## config.mk

```make
export PLATFORM = asap7
export DESIGN_NAME = fetch_stage
export DESIGN_NICKNAME = d
export VERILOG_FILES = /design/src/rtl/fetch_stage_pkg.sv /design/src/rtl/fetch_fifo.sv /design/src/rtl/fetch_stage.sv
export SDC_FILE = /design/constraint.sdc
export NUM_CORES = 1
export LEC_CHECK = 0
export ABC_CLOCK_PERIOD_IN_PS = 750
export BUFFER_PORTS_ARGS = -buffer_cell BUFx4_ASAP7_75t_R
export CORE_UTILIZATION = 37
export CORNER = BC
export CTS_CLUSTER_SIZE = 25
export DETAILED_ROUTE_END_ITERATION = 8
export PLACE_DENSITY_LB_ADDON = 0.1
export SLEW_MARGIN = 20
export SYNTH_ARGS = -nofsm -noshare
export SYNTH_HDL_FRONTEND = slang
export SYNTH_HIERARCHICAL = 1
export SYNTH_MINIMUM_KEEP_SIZE = 0
export SYNTH_SLANG_ARGS = --single-unit
```

## constraint.sdc

```tcl
# times in ps, capacitances in fF
create_clock -name clk -period 750 [get_ports clk]
set_input_delay 150 -clock clk [delete_from_list [all_inputs] [get_ports clk]]
set_output_delay 150 -clock clk [all_outputs]
set_load 1 [all_outputs]
```

## src/rtl/fetch_stage_pkg.sv

```systemverilog
// Shared fetch/decode definitions: opcode constants, queue entry layout, B-immediate helper.
package fetch_stage_pkg;

    localparam logic [6:0] OPC_BRANCH = 7'b1100011;

    typedef struct packed {
        logic [31:0] instr;
        logic [31:0] pc;
        logic        pred;
    } fetch_entry_t;

    function automatic logic is_branch(input logic [31:0] instr);
        return instr[6:0] == OPC_BRANCH;
    endfunction

    // Sign-extended B-type immediate, also used by decode.
    function automatic logic [31:0] b_imm(input logic [31:0] instr);
        return {{19{instr[31]}}, instr[31], instr[7], instr[30:25], instr[11:8], 1'b0};
    endfunction

endpackage

```

## src/rtl/fetch_fifo.sv

```systemverilog
// Small synchronous FIFO with flush; used for the instruction queue and the request tag queue.
module fetch_fifo #(
    parameter int WIDTH = 32,
    parameter int DEPTH = 2
) (
    input  logic                       clk,
    input  logic                       rst_n,
    input  logic                       i_push,
    input  logic [WIDTH-1:0]           i_data,
    input  logic                       i_pop,
    input  logic                       i_flush,
    output logic [WIDTH-1:0]           o_data,
    output logic [$clog2(DEPTH+1)-1:0] o_count,
    output logic                       o_full,
    output logic                       o_empty
);

    localparam int AW    = $clog2(DEPTH);
    localparam int CNT_W = $clog2(DEPTH+1);

    logic [WIDTH-1:0] r_mem [DEPTH];
    logic [AW-1:0]    r_wr_ptr;
    logic [AW-1:0]    r_rd_ptr;
    logic [CNT_W-1:0] r_count;
    logic             w_push;
    logic             w_pop;

    assign o_full  = (r_count == CNT_W'(DEPTH));
    assign o_empty = (r_count == '0);
    assign o_count = r_count;
    assign o_data  = r_mem[r_rd_ptr];
    assign w_push  = i_push & ~o_full;
    assign w_pop   = i_pop & ~o_empty;

    // NOTE: state registers use non-blocking assignments so every flop samples pre-edge values.
    always_ff @(posedge clk or negedge rst_n) begin
        if (!rst_n) begin
            r_wr_ptr <= '0;
            r_rd_ptr <= '0;
            r_count  <= '0;
        end else if (i_flush) begin
            r_wr_ptr <= '0;
            r_rd_ptr <= '0;
            r_count  <= '0;
        end else begin
            if (w_push) r_wr_ptr <= r_wr_ptr + AW'(1);
            if (w_pop)  r_rd_ptr <= r_rd_ptr + AW'(1);
            r_count <= r_count + CNT_W'(w_push) - CNT_W'(w_pop);
        end
    end

    // NOTE: storage is not reset; r_count gates validity and consumers mask the head when empty.
    always_ff @(posedge clk) begin
        if (w_push && !i_flush) r_mem[r_wr_ptr] <= i_data;
    end

endmodule

```

## src/rtl/fetch_stage.sv

```systemverilog
// Fetch stage: owns the PC, issues credit-limited imem requests, queues in-order responses for decode.
// Optional static backward-taken prediction is compiled in with `define STATIC_PREDICT_EN.
module fetch_stage
    import fetch_stage_pkg::*;
#(
    parameter logic [31:0] RESET_PC   = 32'h0000_0000,
    parameter int          FIFO_DEPTH = 2
) (
    input  logic        clk,
    input  logic        rst_n,
    output logic        imem_req_valid,
    input  logic        imem_req_ready,
    output logic [31:0] imem_req_addr,
    input  logic        imem_rsp_valid,
    input  logic [31:0] imem_rsp_data,
    input  logic        redirect_valid,
    input  logic [31:0] redirect_pc,
    output logic        instr_valid,
    input  logic        instr_ready,
    output logic [31:0] instruction,
    output logic [31:0] instr_pc,
    output logic        pred_taken
);

    localparam int             CNT_W     = $clog2(FIFO_DEPTH+1);
    localparam int             ENTRY_W   = $bits(fetch_entry_t);
    localparam logic [CNT_W:0] DEPTH_LIM = (CNT_W+1)'(FIFO_DEPTH);

    logic             r_run;
    logic [31:0]      r_pc;
    logic [CNT_W-1:0] r_drop_cnt;

    logic [CNT_W-1:0] w_live_cnt;
    logic [CNT_W-1:0] w_iq_count;
    logic             w_tag_full;
    logic             w_tag_empty;
    logic             w_iq_full;
    logic             w_iq_empty;
    logic [31:0]      w_tag;
    fetch_entry_t     w_iq_in;
    fetch_entry_t     w_iq_head;
    logic             w_req_hs;
    logic             w_keep;
    logic             w_pred;
    logic [31:0]      w_pred_target;
    logic [31:0]      w_pc_next;
    logic [CNT_W-1:0] w_drop_next;

    // Credits come only from registered counts, so instr_ready never reaches the request valid.
    assign imem_req_valid = r_run & ~w_tag_full
                          & (((CNT_W+1)'(w_iq_count) + (CNT_W+1)'(w_live_cnt)) < DEPTH_LIM)
                          & (((CNT_W+1)'(w_live_cnt) + (CNT_W+1)'(r_drop_cnt)) < DEPTH_LIM);
    assign imem_req_addr  = r_pc;
    assign w_req_hs       = imem_req_valid & imem_req_ready;
    assign w_keep         = imem_rsp_valid & ~redirect_valid & (r_drop_cnt == '0) & ~w_tag_empty;

`ifdef STATIC_PREDICT_EN
    assign w_pred        = w_keep & is_branch(imem_rsp_data) & imem_rsp_data[31];
    assign w_pred_target = w_tag + b_imm(imem_rsp_data);
`else
    assign w_pred        = 1'b0;
    assign w_pred_target = 32'h0;
`endif

    assign w_iq_in = '{instr: imem_rsp_data, pc: w_tag, pred: w_pred};

    // NOTE: defaults first so every path assigns both outputs and no latch is inferred.
    always_comb begin
        w_pc_next   = r_pc;
        w_drop_next = r_drop_cnt;
        if (redirect_valid) begin
            w_pc_next   = redirect_pc & ~32'h3;
            w_drop_next = r_drop_cnt + w_live_cnt + CNT_W'(w_req_hs) - CNT_W'(imem_rsp_valid);
        end else if (w_pred) begin
            // The branch itself is kept; every younger request in flight becomes a drop.
            w_pc_next   = w_pred_target;
            w_drop_next = w_live_cnt - CNT_W'(1) + CNT_W'(w_req_hs);
        end else begin
            if (w_req_hs) w_pc_next = r_pc + 32'd4;
            if (imem_rsp_valid && (r_drop_cnt != '0)) w_drop_next = r_drop_cnt - CNT_W'(1);
        end
    end

    always_ff @(posedge clk or negedge rst_n) begin
        if (!rst_n) begin
            r_run      <= 1'b0;
            r_pc       <= RESET_PC;
            r_drop_cnt <= '0;
        end else begin
            r_run      <= 1'b1;
            r_pc       <= w_pc_next;
            r_drop_cnt <= w_drop_next;
        end
    end

    // Tag queue occupancy is the count of live (to-be-kept) outstanding requests.
    fetch_fifo #(
        .WIDTH (32),
        .DEPTH (FIFO_DEPTH)
    ) u_tag_q (
        .clk     (clk),
        .rst_n   (rst_n),
        .i_push  (w_req_hs),
        .i_data  (r_pc),
        .i_pop   (w_keep),
        .i_flush (redirect_valid | w_pred),
        .o_data  (w_tag),
        .o_count (w_live_cnt),
        .o_full  (w_tag_full),
        .o_empty (w_tag_empty)
    );

    fetch_fifo #(
        .WIDTH (ENTRY_W),
        .DEPTH (FIFO_DEPTH)
    ) u_instr_q (
        .clk     (clk),
        .rst_n   (rst_n),
        .i_push  (w_keep & ~w_iq_full),
        .i_data  (w_iq_in),
        .i_pop   (instr_ready),
        .i_flush (redirect_valid),
        .o_data  (w_iq_head),
        .o_count (w_iq_count),
        .o_full  (w_iq_full),
        .o_empty (w_iq_empty)
    );

    assign instr_valid = ~w_iq_empty;
    assign instruction = w_iq_empty ? 32'h0 : w_iq_head.instr;
    assign instr_pc    = w_iq_empty ? 32'h0 : w_iq_head.pc;
    assign pred_taken  = ~w_iq_empty & w_iq_head.pred;

endmodule
```

After elaboration in Yosys (flattened, before gate mapping)
Memories as Yosys holds them, arrays and structs flattened.
Cells that the tools add are included.
{ "totals": {"in_bits": 70, "mem_count": 2, "latchBits": 0, "output_inout_bits": 99, "romBits": 0, "elab_cells": 82, "ramBits": 192, "regBits": 43} }
{ "mem_list": {"columns": ["memory", "words", "width", "rd", "rd_ports_with_merged_regs", "wr", "line_no", "rtl"], "rows": [
  ["u_instr_q.r_mem", 2, 64, 1, 0, 1, "fetch_fifo.sv:21", "logic [WIDTH-1:0] r_mem [DEPTH];"],
  ["u_tag_q.r_mem", 2, 32, 1, 0, 1, "fetch_fifo.sv:21", null]
]} }
{ "op_classes": {"n_reduce_logical": 14, "multipliers": 0, "shift": 0, "addsub": 15, "div_mod_pow": 0, "n_eq_ne": 2, "bitwise_logic": 18, "mux": 20, "n_lt_le_gt_ge": 2} }
{ "ops": {"columns": ["cell", "n"], "rows": [
  ["2-to-1 mux 32 bit", 4],
  ["adder 32 x 3 -> 32 bit (second input constant)", 1],
  ["nonzero test 2 bit", 7],
  ["AND 1 bit", 12],
  ["2-to-1 mux 1 bit", 12],
  ["2-to-1 mux 2 bit", 4],
  ["adder 2 x 1 -> 2 bit", 3],
  ["adder 2 x 2 -> 3 bit", 2],
  ["logical NOT 2 bit", 3],
  ["< comparator 3 x 2 -> 1 bit (second input constant)", 2],
  ["subtractor 2 x 1 -> 2 bit", 3],
  ["inverter 1 bit", 5],
  ["adder 1 bit (second input constant)", 4],
  ["equality test 2 bit (second input constant)", 2],
  ["logical AND 1 bit", 3],
  ["adder 2 bit", 1],
  ["subtractor 2 x 1 -> 2 bit (second input constant)", 1],
  ["AND 1 bit (second input constant)", 1],
  ["logical NOT 1 bit", 1]
]} }

Depth between registers and ports, before layout
Gate-level depths: netlist (run 1).
{ "depth": {"ltp_word": 10, "mapped_depth": 11, "ltp_nobuf": 10} }

Modules after synthesis
The synthesis (run 1) kept the hierarchy.
{ "modules_own_cells": {"columns": ["mod", "area_per_inst_um2", "seq_area_each_um2", "n_inst", "cells_per_inst"], "rows": [
  ["fetch_fifo (u_instr_q)", 88.413, 39.424, 1, 677],
  ["fetch_fifo (u_tag_q)", 46.175, 20.179, 1, 379],
  ["fetch_stage", 38.754, 12.510, 1, 318]
]} }

Worst setup path before layout (run 1)
OpenSTA, ideal clock, no wires.
{ "synth_path": {"path_kind": "input port to flip-flop", "start": "input redirect_valid", "end": "memory u_instr_q/r_mem[1][61] in the netlist's numbering", "arrival_ps": 339.5, "required_time_ps": 735.0, "path_stages": 10, "slack_ps": 395.4, "path_buffers": 5, "setup_ps": 15.0, "cell_sequence": "BUFx2 > BUFx2 > OR5x1 > INVx1 > OA211x2 > BUFx6f > BUFx12f > BUFx12f > AND3x1 > AO21x2"} }
{ "synth_via": {"elab_chain_cells": 9, "elab_cells_between_ends": 10, "classes_between": "2 x mux; 6 x bitwise; 2 x reduce/logical"} }
{ "synth_lines": {"columns": ["element", "line_no", "rtl"], "rows": [
  ["start: declaration", "fetch_stage.sv:16", "input logic redirect_valid,"],
  ["inverter 1 bit", "fetch_stage.sv:55", "assign w_keep = imem_rsp_valid & ~redirect_valid & (r_drop_cnt == '0) & ~w_tag_empty;"],
  ["AND 1 bit (3 in series)", "fetch_stage.sv:55", null],
  ["AND 1 bit", "fetch_stage.sv:119", ".i_push (w_keep & ~w_iq_full),"],
  ["AND 1 bit", "fetch_fifo.sv:32", "assign w_push = i_push & ~o_full;"],
  ["logical AND 1 bit (*)", "fetch_fifo.sv:54", "if (w_push && !i_flush) r_mem[r_wr_ptr] <= i_data;"],
  ["2-to-1 mux 1 bit (*)", "fetch_fifo.sv:54", null],
  ["2-to-1 mux 1 bit (not written as such) (*)", "fetch_fifo.sv:54", null],
  ["end: declaration", "fetch_fifo.sv:21", null]
]} }
Every way passes the cells marked *; elsewhere a longest branch is shown, timed or not.

Final worst setup path (run 1)
{ "layout_path": {"start": "register u_tag_q.r_count[1] (netlist: u_tag_q/o_count[1])", "end": "memory u_tag_q.r_mem[0][6]"} }
{ "layout_via": {"elab_chain_cells": 10, "elab_cells_between_ends": 14, "classes_between": "2 x add/sub; 2 x order compare; 1 x eq/ne; 2 x mux; 6 x bitwise; 1 x reduce/logical"} }
{ "layout_lines": {"columns": ["element", "line_no", "rtl"], "rows": [
  ["start: declaration", "fetch_fifo.sv:24", "logic [CNT_W-1:0] r_count;"],
  ["start signal: assignment", "fetch_fifo.sv:48", "r_count <= r_count + CNT_W'(w_push) - CNT_W'(w_pop);"],
  ["equality test 2 bit", "fetch_fifo.sv:28", "assign o_full = (r_count == CNT_W'(DEPTH));"],
  ["via w_tag_full", "fetch_stage.sv:35", "logic w_tag_full;"],
  ["inverter 1 bit", "fetch_stage.sv:50", "assign imem_req_valid = r_run & ~w_tag_full"],
  ["AND 1 bit", "fetch_stage.sv:50", null],
  ["AND 1 bit", "fetch_stage.sv:51", "& (((CNT_W+1)'(w_iq_count) + (CNT_W+1)'(w_live_cnt)) < DEPTH_LIM)"],
  ["AND 1 bit", "fetch_stage.sv:52", "& (((CNT_W+1)'(w_live_cnt) + (CNT_W+1)'(r_drop_cnt)) < DEPTH_LIM);"],
  ["AND 1 bit", "fetch_stage.sv:54", "assign w_req_hs = imem_req_valid & imem_req_ready;"],
  ["via w_req_hs", "fetch_stage.sv:42", "logic w_req_hs;"],
  ["AND 1 bit", "fetch_fifo.sv:32", null],
  ["logical AND 1 bit", "fetch_fifo.sv:54", null],
  ["2-to-1 mux 1 bit", "fetch_fifo.sv:54", null],
  ["2-to-1 mux 1 bit (not written as such)", "fetch_fifo.sv:54", null],
  ["end: declaration", "fetch_fifo.sv:21", null]
]} }
The timed path passes the listed nets, and every way through them passes these cells.

==> impl_results.md, run 1 <==
* Per-cell routed wire length at 2.16 um
* Nets at 1578
* Top cell type's share of synthesized area at 32.6%
* Final std cells w/o fill at 1674
* Share of cells above drive strength 1 at 35.4%
* Worst Setup End Kind: register
* Ports at 169
* Slew Limit Headroom at 28.4%
* Largest net degree at the start of global routing at 132
* Hold_buf cts at 0
* Slew of the pin with the lowest slew margin at 229 ps
* Port bufs at 164
* Startpoint types: register
* CTS resizes at 0
* Worst skew pair latency at 68 ps
* TritonCTS Sinks at 235
* First-pass GRT wire length at 5630 um
* TritonCTS clock tree: done
* Setup bufs post-CTS at 0
* PD cells at 8900 nW/um^2
* CTS Buffer Depth at 3
* Status: finished, final reports clean
* Inserted Diodes at 0
* Worst vdd ir at 4.06 mV
* Crit path max fanout at 32
* Total number of H-tree levels at 1
* Dominant synthesized flop cell: DFFHQNx1
* Max-Cap Viols at 0
* Worst path cell trace: INVx1, AND2x2, OR2x2, OR5x1, OR2x2, INVx2, OA211x2, NAND2x1, AO21x2
* Synth async-reset ratio at 17.4%
* Fin. Hold Viols at 0
* Maximum clock rate at 2270 MHz
* Vias in the first global route at 10487
* Synth cell types at 41
* Rows at 79
* First drt pass iteration count at 3
* Clock skew at 9.25 ps
* Die area at 559 um^2
* Largest delay share family, worst path: simple AND/OR/NAND/NOR gates
* Critical Path Max Stage Delay at 88 ps
* Final setup violation count at 0
* GPL Wtd Cong at 0.514
* Placed Cells at 1648
* Chip width at 23.6 um
* WP buf/inv at 2
* CP Data Required Time at 805 ps
* Largest area contributor in the netlist: DFFHQNx1
* Clk pin slew, worst setup/hold paths at 13 ps
* Overflow after GRT at 0
* Dpl ws at 250 ps
* Synth-to-layout area growth at 11.7%
* Clock buffer count from CTS at 15
* Syn. warnings at 34
* GRT Overall Usage at 7.69%
* Die Y at 23.6 um
* DRT Wirelength at 3620 um
* Initial drt markers at 187
* RSZ-0062 raised after global routing: no
* Leakage power at 0.123 uW
* Synth area leaders: DFFHQNx1 (33%), DFFASRHQNx1 (9.0%), AO21x1 (7.3%)
* #FFs+latches synth at 235
* Arrival @ worst endpoint at 497 ps
* Slowest stage cell, crit path: NAND2x1
* PnR worst setup slack at 309 ps
* Setup TNS Final at 0 ps
* Final Cycle Share at 58.8%
* Core ar. at 461 um^2
* Total via count in the routed design at 11452
* Critical path type: reg2reg
* Starting Density at 37.6%
* Post-route DRC at 0
* Sequential area share after synthesis at 41.6%
* Dpl hpwl at 2280 um
* Avg Synthesized Cell Area at 0.126 um^2
* Worst Hold Class: reg2reg
* Root Buffer: BUFx8
* Max Slew Vio Count at 0
* Fin crit period at 441 ps
* ANT nets after route at 0
* Vias/cell at 6.84
* Cell repeated most along the worst path: OR2x2
* Cells after Synth at 1374
* Mapped Area at 173 um^2
sequential cells by signal, indices dropped and copies added (netlist names):
| signal | count |
|---|---|
| u_instr_q/r_mem | 130 |
| u_tag_q/r_mem | 64 |
| imem_req_addr | 30 |
| r_drop_cnt | 2 |
| u_instr_q/o_count | 2 |
| u_tag_q/o_count | 2 |
| r_run | 1 |
| u_instr_q/r_rd_ptr | 1 |
| u_instr_q/r_wr_ptr | 1 |
| u_tag_q/r_rd_ptr | 1 |
| u_tag_q/r_wr_ptr | 1 |
cells by family (layout without fill, tap and decap cells):
logic type      after synthesis  count (layout)  synth area share [%]
compound gates              421             421                  24.4
simple gates                401             401                  20.7
buf+inv                     284             380                  10.4
flops                       235             235                  41.6
xor+xnor                     29              29                  2.80
other cells                   4              50                 0.101
worst paths after layout:
check | from | to | slack, ps | cells past startpoint
max | u_tag_q/o_count[1] | u_tag_q/r_mem[0][6] | 309 | 9
min | u_instr_q/r_mem[1][16] | u_instr_q/r_mem[1][16] | 45 | 2
max reg2reg | u_tag_q/o_count[1] | u_tag_q/r_mem[0][6] | 309 | 9
min reg2reg | u_instr_q/r_mem[1][16] | u_instr_q/r_mem[1][16] | 45 | 2
max in group asynchronous | rst_n | u_instr_q/r_rd_ptr | 624 | 1
min in group asynchronous | rst_n | imem_req_addr[7] | 88 | 1
power by group:
part	switching, uW	internal, uW
Clock	174	202
Combinational	223	323
Sequential	97.4	703
Total	495	1230
worst register-to-register path: cells and delay by family, from the launching register on:
kind | cells | stage delay (ps)
buf+inv | 2 | 68
compound gates | 2 | 108
flops | 1 | 55
simple gates | 5 | 201
per-stage QoR:
stage	utilization (%)	cell area [um^2]	total power [uW]	hold WS (ps)
2_1_floorplan	-	175	1300	43.5
4_1_cts	42.0	193	1740	45.0
3_5_place_dp	40.7	188	1370	44.3
5_1_grt	42.0	194	1780	46.1
6_report	42.0	194	1720	44.9
3_3_place_gp	40.7	188	1360	44.3
Yosys cell counts, drive strengths merged (8+ instances only):
cell type / number
NAND2: 107
INV: 181
DFFHQN: 194
AOI21: 64
BUF: 103
XNOR2: 27
OR3: 20
AO21: 227
OR2: 9
NOR2: 8
OR4: 17
AND2: 99
OA21: 112
DFFASRHQN: 41
AND3: 131
routing by layer:
| metal | vias up | wire, um | global-route usage (%) |
|---|---|---|---|
| M1 | 4683 | - | - |
| M2 | 6219 | 1640 | 19.4 |
| M3 | 459 | 1630 | 14.8 |
| M4 | 91 | 244 | 1.94 |
| M5 | 0 | 109 | 1.46 |
| M6 | 0 | 0 | 0 |
| M7 | - | 0 | 0 |
layout make-up:
| type | instances | area [um^2] |
|---|---|---|
| clock buffer | 23 | 5.47 |
| clock inverter | 2 | 0.219 |
| fill | 2382 | 267 |
| inverter | 181 | 8.05 |
| multi-input combinational | 851 | 83.0 |
| sequential | 235 | 72.1 |
| tap | 158 | 4.61 |
| tie | 50 | 2.19 |
| timing repair buffer | 174 | 18.0 |
cells in the final DEF (no fill, tap or decap), drive strengths merged, types with 41 or more instances in the layout:
| master | count |
|---|---|
| AO21 | 227 |
| BUF | 197 |
| DFFHQN | 194 |
| INV | 183 |
| AND3 | 131 |
| OA21 | 112 |
| NAND2 | 107 |
| AND2 | 99 |
| AOI21 | 64 |
| TIEHI | 42 |
| DFFASRHQN | 41 |
Power figures use the tool's default switching activity.
==> inputs of run 2 (changes only) <==
Settings changed: ABC_AREA from default to 1, ABC_CLOCK_PERIOD_IN_PS 750 to 450.
Clock period 750 ps to 450 ps, I/O delays scaled along.
==> run 2 against run 1 <==
  * Non-clock buffer count up 11
  * Sequential share of layout area shrank 1.2 points
  * Routed wire length shrank 10%
  * Synthesized cell count shrank 0.73%
  * Clock power rose by 82%
  * First-iteration DRC count fell by 35%
  * Clock-buffer cell count is 1 lower
  * Critical path type is now reg2out
  * Clock skew fell by 3.5 ps
  * Largest cell class unchanged
  * Via count fell by 6.4%
  * Power up 71%
  * Largest power group unchanged
  * Synthesized area rose by 1.7%
==> impl_results.md, run 2 <==
* Max FFs per register at 130 (unchanged)
* Critical path type: reg2out (was reg2reg)
* GPL Wtd Cong at 0.524 (was 0.514)
* Worst Hold Class: reg2reg (unchanged)
* Inserted Diodes at 0 (unchanged)
* Maximum clock rate at 2730 MHz
* TritonCTS clock tree: done (unchanged)
* Synth-to-layout area growth at 13.5% (was 11.7%)
* Hold_buf cts at 0 (unchanged)
* Vias in the first global route at 9899 (was 10487)
* Clock buffer count from CTS at 15 (unchanged)
* Top cell type's share of synthesized area at 32.1% (was 32.6%)
* Final setup violation count at 0 (unchanged)
* Ports at 169 (unchanged)
* CTS Buffer Depth at 3 (unchanged)
* Worst skew pair latency at 65 ps (was 68 ps)
* Synth top cells by count: NAND2x1 (219), DFFHQNx1 (194), INVx1 (149), NOR2x1 (131), OAI21x1 (122) (was DFFHQNx1 (194), INVx1 (177), AO21x1 (144), AND3x1 (131), OA21x2 (112))
* First-pass GRT wire length at 5170 um (was 5630 um)
* Critical Path Max Stage Delay at 67 ps (was 88 ps)
* Dominant cell by count in the synthesized netlist: NAND2x1 (was DFFHQNx1)
* Biggest register: u_instr_q/r_mem (unchanged)
* Die area at 568 um^2 (was 559 um^2)
* Core Util, Final at 42.5% (was 42.0%)
* Root Buffer: BUFx8 (unchanged)
* TritonCTS Sinks at 235 (unchanged)
* Max Slew Vio Count at 0 (unchanged)
* Initial drt markers at 122 (was 187)
* Synth cell types at 42 (was 41)
* Routed wl M4 at 240 um (was 244 um)
* Largest area contributor in the netlist: DFFHQNx1 (unchanged)
* First drt pass iteration count at 4 (was 3)
* Worst path cell trace: AND2x2, INVx1, BUFx3, AND2x2, BUFx4 (was INVx1, AND2x2, OR2x2, OR5x1, OR2x2, INVx2, OA211x2, NAND2x1, AO21x2)
* CP Data Required Time at 360 ps (was 805 ps)
* Avg Synthesized Cell Area at 0.129 um^2 (was 0.126 um^2)
* Slowest stage cell, crit path: DFFASRHQNx1 (was NAND2x1)
* M2 wire length at 1520 um (was 1640 um)
* Vias/cell at 6.32 (was 6.84)
* Die Y at 23.8 um (was 23.6 um)
* Dpl hpwl at 2350 um (was 2280 um)
* M3 Wirelength at 1420 um (was 1630 um)
* Hold_sp: u_instr_q/r_mem[0][60] (was u_instr_q/r_mem[1][16])
* Syn. warnings at 34 (unchanged)
* Nets at 1596 (was 1578)
* Port bufs at 164 (unchanged)
* CTS resizes at 0 (unchanged)
* Final Cycle Share at 81.5%
* Worst vdd ir at 5.76 mV (was 4.06 mV)
* Worst Setup End Kind: output port (was register)
* ANT nets after route at 0 (unchanged)
* Starting Density at 37.5% (was 37.6%)
* Uppermost layer routed: M5 (unchanged)
* Synth area leaders: DFFHQNx1 (32%), NAND2x1 (11%), DFFASRHQNx1 (8.8%) (was DFFHQNx1 (33%), DFFASRHQNx1 (9.0%), AO21x1 (7.3%))
* Commonest non-fill, non-tap cell in the layout: NAND2x1 (was DFFHQNx1)
* Dominant synthesized flop cell: DFFHQNx1 (unchanged)
* #FFs+latches synth at 235 (unchanged)
* GRT Overall Usage at 6.95% (was 7.69%)
* Slew Limit Headroom at 42.2% (was 28.4%)
* Fin. Hold Viols at 0 (unchanged)
* Rows at 80 (was 79)
* Cell repeated most along the worst path: AND2x2 (was OR2x2)
* Cells after Synth at 1364 (was 1374)
* Fin crit period at 367 ps
* Crit path max fanout at 66 (was 32)
* PD cells at 14800 nW/um^2 (was 8900 nW/um^2)
* Mapped Area at 176 um^2 (was 173 um^2)
* Post-route DRC at 0 (unchanged)
* Per-cell routed wire length at 1.92 um (was 2.16 um)
* Total via count in the routed design at 10715 (was 11452)
* Largest net degree at the start of global routing at 67 (was 132)
* DRT Wirelength at 3260 um (was 3620 um)
* Setup bufs post-CTS at 0 (unchanged)
* Arrival @ worst endpoint at 277 ps (was 497 ps)
* Leakage power at 0.125 uW (was 0.123 uW)
* Commonest non-fill, non-tap cells in the layout: NAND2x1 (218), DFFHQNx1 (194), BUFx4 (164) (was DFFHQNx1 (194), INVx1 (176), BUFx4 (164))
* Share of cells above drive strength 1 at 29.8% (was 35.4%)
* Setup TNS Final at 0 ps (unchanged)
* Max-Cap Viols at 0 (unchanged)
* Clk pin slew, worst setup/hold paths at 13 ps (about the same)
* Synth async-reset ratio at 17.4% (unchanged)
* Status: finished, final reports clean (unchanged)
* Crit path from: u_instr_q/o_count[1] (was u_tag_q/o_count[1])
* Sequential area share after synthesis at 40.9% (was 41.6%)
* RSZ-0062 raised after global routing: no (unchanged)
* Chip width at 23.8 um (was 23.6 um)
* Clock skew at 5.79 ps (was 9.25 ps)
* Total number of H-tree levels at 1 (unchanged)
* Overflow after GRT at 0 (unchanged)
* Core ar. at 470 um^2 (was 461 um^2)
* Slew of the pin with the lowest slew margin at 185 ps (was 229 ps)
* Critical R2R Launch: u_tag_q/o_count[0] (was u_tag_q/o_count[1])
* Startpoint types: register (unchanged)
run 2: worst max-delay path: cells and delay by family, from the launching register on:
kind | cells | cell delay (ps)
DFF | 1 | 67
and+or+nand+nor | 2 | 53
buffers and inverters | 3 | 70
run 2: per-stage QoR:
stage | std cells | area, um^2 | setup WS (ps) | hold WS [ps] | total power (uW)
final | 1695 | 200 | 83.2 | 34.9 | 2960
after CTS | 1695 | 200 | 79.5 | 35.2 | 2990
after global routing | 1695 | 200 | 66.9 | 35.7 | 3070
after floorplan | 1410 | 178 | 144 | 34.0 | 2090
after global placement | 1669 | 193 | 78.2 | 34.7 | 2300
after detailed placement | 1669 | 193 | 75.6 | 35.0 | 2310
run 2: metal layers:
layer,GRT usage [%],vias up
M1,-,4587
M2,17.7,5726
M3,12.8,328
M4,2.28,74
M5,1.30,0
M6,0,0
M7,0,-
run 2: worst paths after layout:
path / end / slack (ps) / depth (start not counted)
worst max-delay path: instruction[0] / 83 / 5
worst min-delay path: u_instr_q/r_mem[0][60] / 35 / 1
worst max register to register: u_tag_q/r_mem[0][24] / 105 / 10
worst min register to register: u_instr_q/r_mem[0][60] / 35 / 1
max in group asynchronous: imem_req_addr[27] / 386 / 1
min in group asynchronous: r_run / 36 / 1
run 2: area by class of cell:
type                            count  area [um^2]
Fill cell                        2406          270
Inverter                          156         7.06
Sequential cell                   235         72.1
Clock buffer                       22         6.02
Tie cell                           50         2.19
Tap cell                          160         4.67
Multi-Input combinational cell    883         88.2
Timing Repair Buffer              185         19.1
Clock inverter                      4        0.642
run 2: where the power goes:
group | internal (uW) | switching, uW
registers | 1160 | 186
clock network | 385 | 300
logic | 521 | 406
total | 2060 | 892
run 2: cells by family after synthesis:
family | synth area share [%]
buffers and inverters | 9.04
XOR/XNOR | 1.91
AO/OA/AOI/OAI | 23.4
flip-flops | 40.9
AND/OR/NAND/NOR | 24.7
other | 0.0993
==> inputs of run 3 (changes only) <==
Settings changed: ABC_CLOCK_PERIOD_IN_PS 450 to 350.
Clock period 450 ps to 350 ps, I/O delays scaled along.
==> run 3 against run 2 <==
  * Register-to-register slack worse by 82 ps
  * Die area stayed put
  * Flip-flop and latch count is the same
  * Final area down 0.48%
  * Via count is 0.33% lower
  * Routed wire length down 0.43%
  * Combinational power increased by 28%
  * Final cell count grew 0.18%
  * First-iteration DRC count up 19%
  * Clock skew down 0.15 ps
  * Sequential share of layout area grew 0.17 points
  * Setup slack worse by 60 ps
  * Critical path type is now reg2reg
==> impl_results.md, run 3 (synthesis gave the netlist of run 2 again) <==
* Port bufs at 164 (unchanged)
* Startpoint types: register (unchanged)
* End of the critical path: u_instr_q/r_mem[1][36] (was instruction[0])
* Clk pin slew, worst setup/hold paths at 13 ps (about the same)
* Slowest stage cell, crit path: DFFASRHQNx1 (unchanged)
* Worst Setup End Kind: register (was output port)
* Fin crit period at 327 ps
* GPL Wtd Cong at 0.514 (was 0.524)
* CP Data Required Time at 402 ps (was 360 ps)
* Worst hold margin at 15.0 ps (was 34.9 ps)
* Dpl ws at 34.3 ps (was 75.6 ps)
* Critical R2R Launch: u_tag_q/o_count[1] (was u_tag_q/o_count[0])
* TritonCTS clock tree: done (unchanged)
* Routed wl M4 at 231 um (was 240 um)
* Commonest non-fill, non-tap cell in the layout: NAND2x1 (unchanged)
* Sw frac at 30.7% (was 30.2%)
* PnR worst setup slack at 23.2 ps (was 83.2 ps)
* Worst Hold Class: in2async (was reg2reg)
* Worst r2r dst: u_instr_q/r_mem[1][36] (was u_tag_q/r_mem[0][24])
* First drt pass iteration count at 3 (was 4)
* Root Buffer: BUFx8 (unchanged)
* Overflow after GRT at 0 (unchanged)
* Setup bufs post-CTS at 0 (unchanged)
* Largest net degree at the start of global routing at 68 (was 67)
* Rows at 80 (unchanged)
* Max FFs per register at 130 (unchanged)
* Dpl hpwl at 2410 um (was 2350 um)
* Max Slew Vio Count at 0 (unchanged)
* Post-route DRC at 0 (unchanged)
* Critical path type: reg2reg (was reg2out)
* Status: finished, final reports clean (unchanged)
* Critical Path Max Stage Delay at 68 ps (was 67 ps)
* Vias/cell at 6.29 (was 6.32)
* Share of cells above drive strength 1 at 29.9% (was 29.8%)
* Initial drt markers at 145 (was 122)
* CTS Buffer Depth at 3 (unchanged)
* Crit path max fanout at 48 (was 66)
* Cell-internal power at 2540 uW (was 2060 uW)
* Final setup violation count at 0 (unchanged)
* Clock skew at 5.65 ps (was 5.79 ps)
* Fin. Hold Viols at 0 (unchanged)
* Commonest non-fill, non-tap cells in the layout: NAND2x1 (218), DFFHQNx1 (194), BUFx4 (164) (unchanged)
* Setup TNS Final at 0 ps (unchanged)
* P_sw at 1120 uW (was 892 uW)
* Clock share of power at 20.3% (was 23.2%)
* Logic pwr share at 32.6% (was 31.4%)
* Per-cell routed wire length at 1.91 um (was 1.92 um)
* R2r worst-path depth at 10 (unchanged)
* Biggest register: u_instr_q/r_mem (unchanged)
* DRT Wirelength at 3240 um (was 3260 um)
* PD cells at 18400 nW/um^2 (was 14800 nW/um^2)
* Design area at 199 um^2 (was 200 um^2)
* Total number of H-tree levels at 1 (unchanged)
* Ports at 169 (unchanged)
* Synth-to-layout area growth at 12.9% (was 13.5%)
* Area after DPL at 194 um^2 (was 193 um^2)
* Arrival @ worst endpoint at 379 ps (was 277 ps)
* GRT Overall Usage at 6.95% (about the same)
* Final Cycle Share at 93.4%
* Slew of the pin with the lowest slew margin at 141 ps (was 185 ps)
* Fill count at 2480 (was 2406)
* Worst vdd ir at 8.04 mV (was 5.76 mV)
* Core ar. at 470 um^2 (unchanged)
* Starting Density at 37.5% (unchanged)
* Nets at 1602 (was 1596)
* Worst path cell trace: AND2x2, INVx1, AND4x1, AND2x2, INVx1, AOI21x1, NAND2x2, BUFx6f, NAND2x1, OA21x2 (was AND2x2, INVx1, BUFx3, AND2x2, BUFx4)
* Chip width at 23.8 um (unchanged)
* Max-Cap Viols at 0 (unchanged)
* Die area at 568 um^2 (unchanged)
* Inserted Diodes at 0 (unchanged)
* Maximum clock rate at 3060 MHz
* Total via count in the routed design at 10680 (was 10715)
* Vias in the first global route at 10023 (was 9899)
* Internal reg-to-reg setup slack at 23 ps (was 105 ps)
* M2 wire length at 1540 um (was 1520 um)
* Hold_buf cts at 0 (unchanged)
* ANT nets after route at 0 (unchanged)
* Power Total at 3660 uW (was 2960 uW)
* Slew Limit Headroom at 55.8% (was 42.2%)
* Leakage power at 0.124 uW (was 0.125 uW)
* Crit path from: u_tag_q/o_count[1] (was u_instr_q/o_count[1])
* First-pass GRT wire length at 5200 um (was 5170 um)
* Die Y at 23.8 um (unchanged)
* M3 Wirelength at 1400 um (was 1420 um)
* CTS resizes at 0 (unchanged)
* TritonCTS Sinks at 235 (unchanged)
* RSZ-0062 raised after global routing: no (unchanged)
* Reg power frac at 47.1% (was 45.4%)
* Clock buffer count from CTS at 15 (unchanged)
* Worst skew pair latency at 63 ps (was 65 ps)
[run 3: cell count changes in the layout (fill, tap and decap cells not counted), sizes merged]
cell     delta
BUF         +4
CKINVDC     -1
[run 3: routing by layer]
layer,vias to the layer above,track usage [%],part of all wire (%)
M2,5688,17.6,47
M1,4596,-,-
M3,314,13.0,43
M4,82,2.17,7.1
M5,0,1.31,2.3
M7,-,0,0
M6,0,0,0
[run 3: worst min path at each step]
stage | to | start | slack [ps] | depth (start not counted)
4_1_cts | imem_req_addr[2] | rst_n | 15 | 1
2_1_floorplan | u_tag_q/r_mem[0][27] | u_tag_q/r_mem[0][27] | 34 | 1
6_report | imem_req_addr[2] | rst_n | 15 | 1
3_5_place_dp | u_tag_q/r_mem[0][23] | u_tag_q/r_mem[0][23] | 35 | 1
3_3_place_gp | u_tag_q/r_mem[0][13] | u_tag_q/r_mem[0][13] | 35 | 1
5_1_grt | imem_req_addr[2] | rst_n | 13 | 1
[run 3: power groups by stage]
stage	Clock [uW]	Sequential, uW	Combinational [uW]
2_1_floorplan	0	1740	950
3_3_place_gp	0	1760	1200
3_5_place_dp	0	1770	1200
4_1_cts	762	1730	1210
5_1_grt	788	1740	1270
6_report	745	1730	1190
[run 3: area by class of cell]
| type | instances | area [um^2] | share of cell area (%) |
|---|---|---|---|
| clock inverters | 3 | 0.233 | 0.117 |
| well taps | 160 | 4.67 | 2.34 |
| multi-input cells | 883 | 88.2 | 44.3 |
| tie cells | 50 | 2.19 | 1.10 |
| flip-flops and latches | 235 | 72.1 | 36.2 |
| inverters | 156 | 7.06 | 3.55 |
| repair buffers | 191 | 19.7 | 9.92 |
| clock buffers | 20 | 4.83 | 2.42 |
[run 3: metrics by stage]
| step | utilization [%] | cells |
|---|---|---|
| 4_1_cts | 42.3 | 1697 |
| 5_1_grt | 42.3 | 1698 |
| 3_5_place_dp | 41.3 | 1674 |
| 3_3_place_gp | 41.3 | 1674 |
| 6_report | 42.3 | 1698 |
| 2_1_floorplan | - | 1410 |
[run 3: critical path, delay by kind of cell, from the launching register on]
| kind | cells | cell delay (ps) |
|---|---|---|
| AO/OA/AOI/OAI | 2 | 42 |
| buffers and inverters | 3 | 38 |
| flip-flops | 1 | 68 |
| AND/OR/NAND/NOR | 5 | 123 |
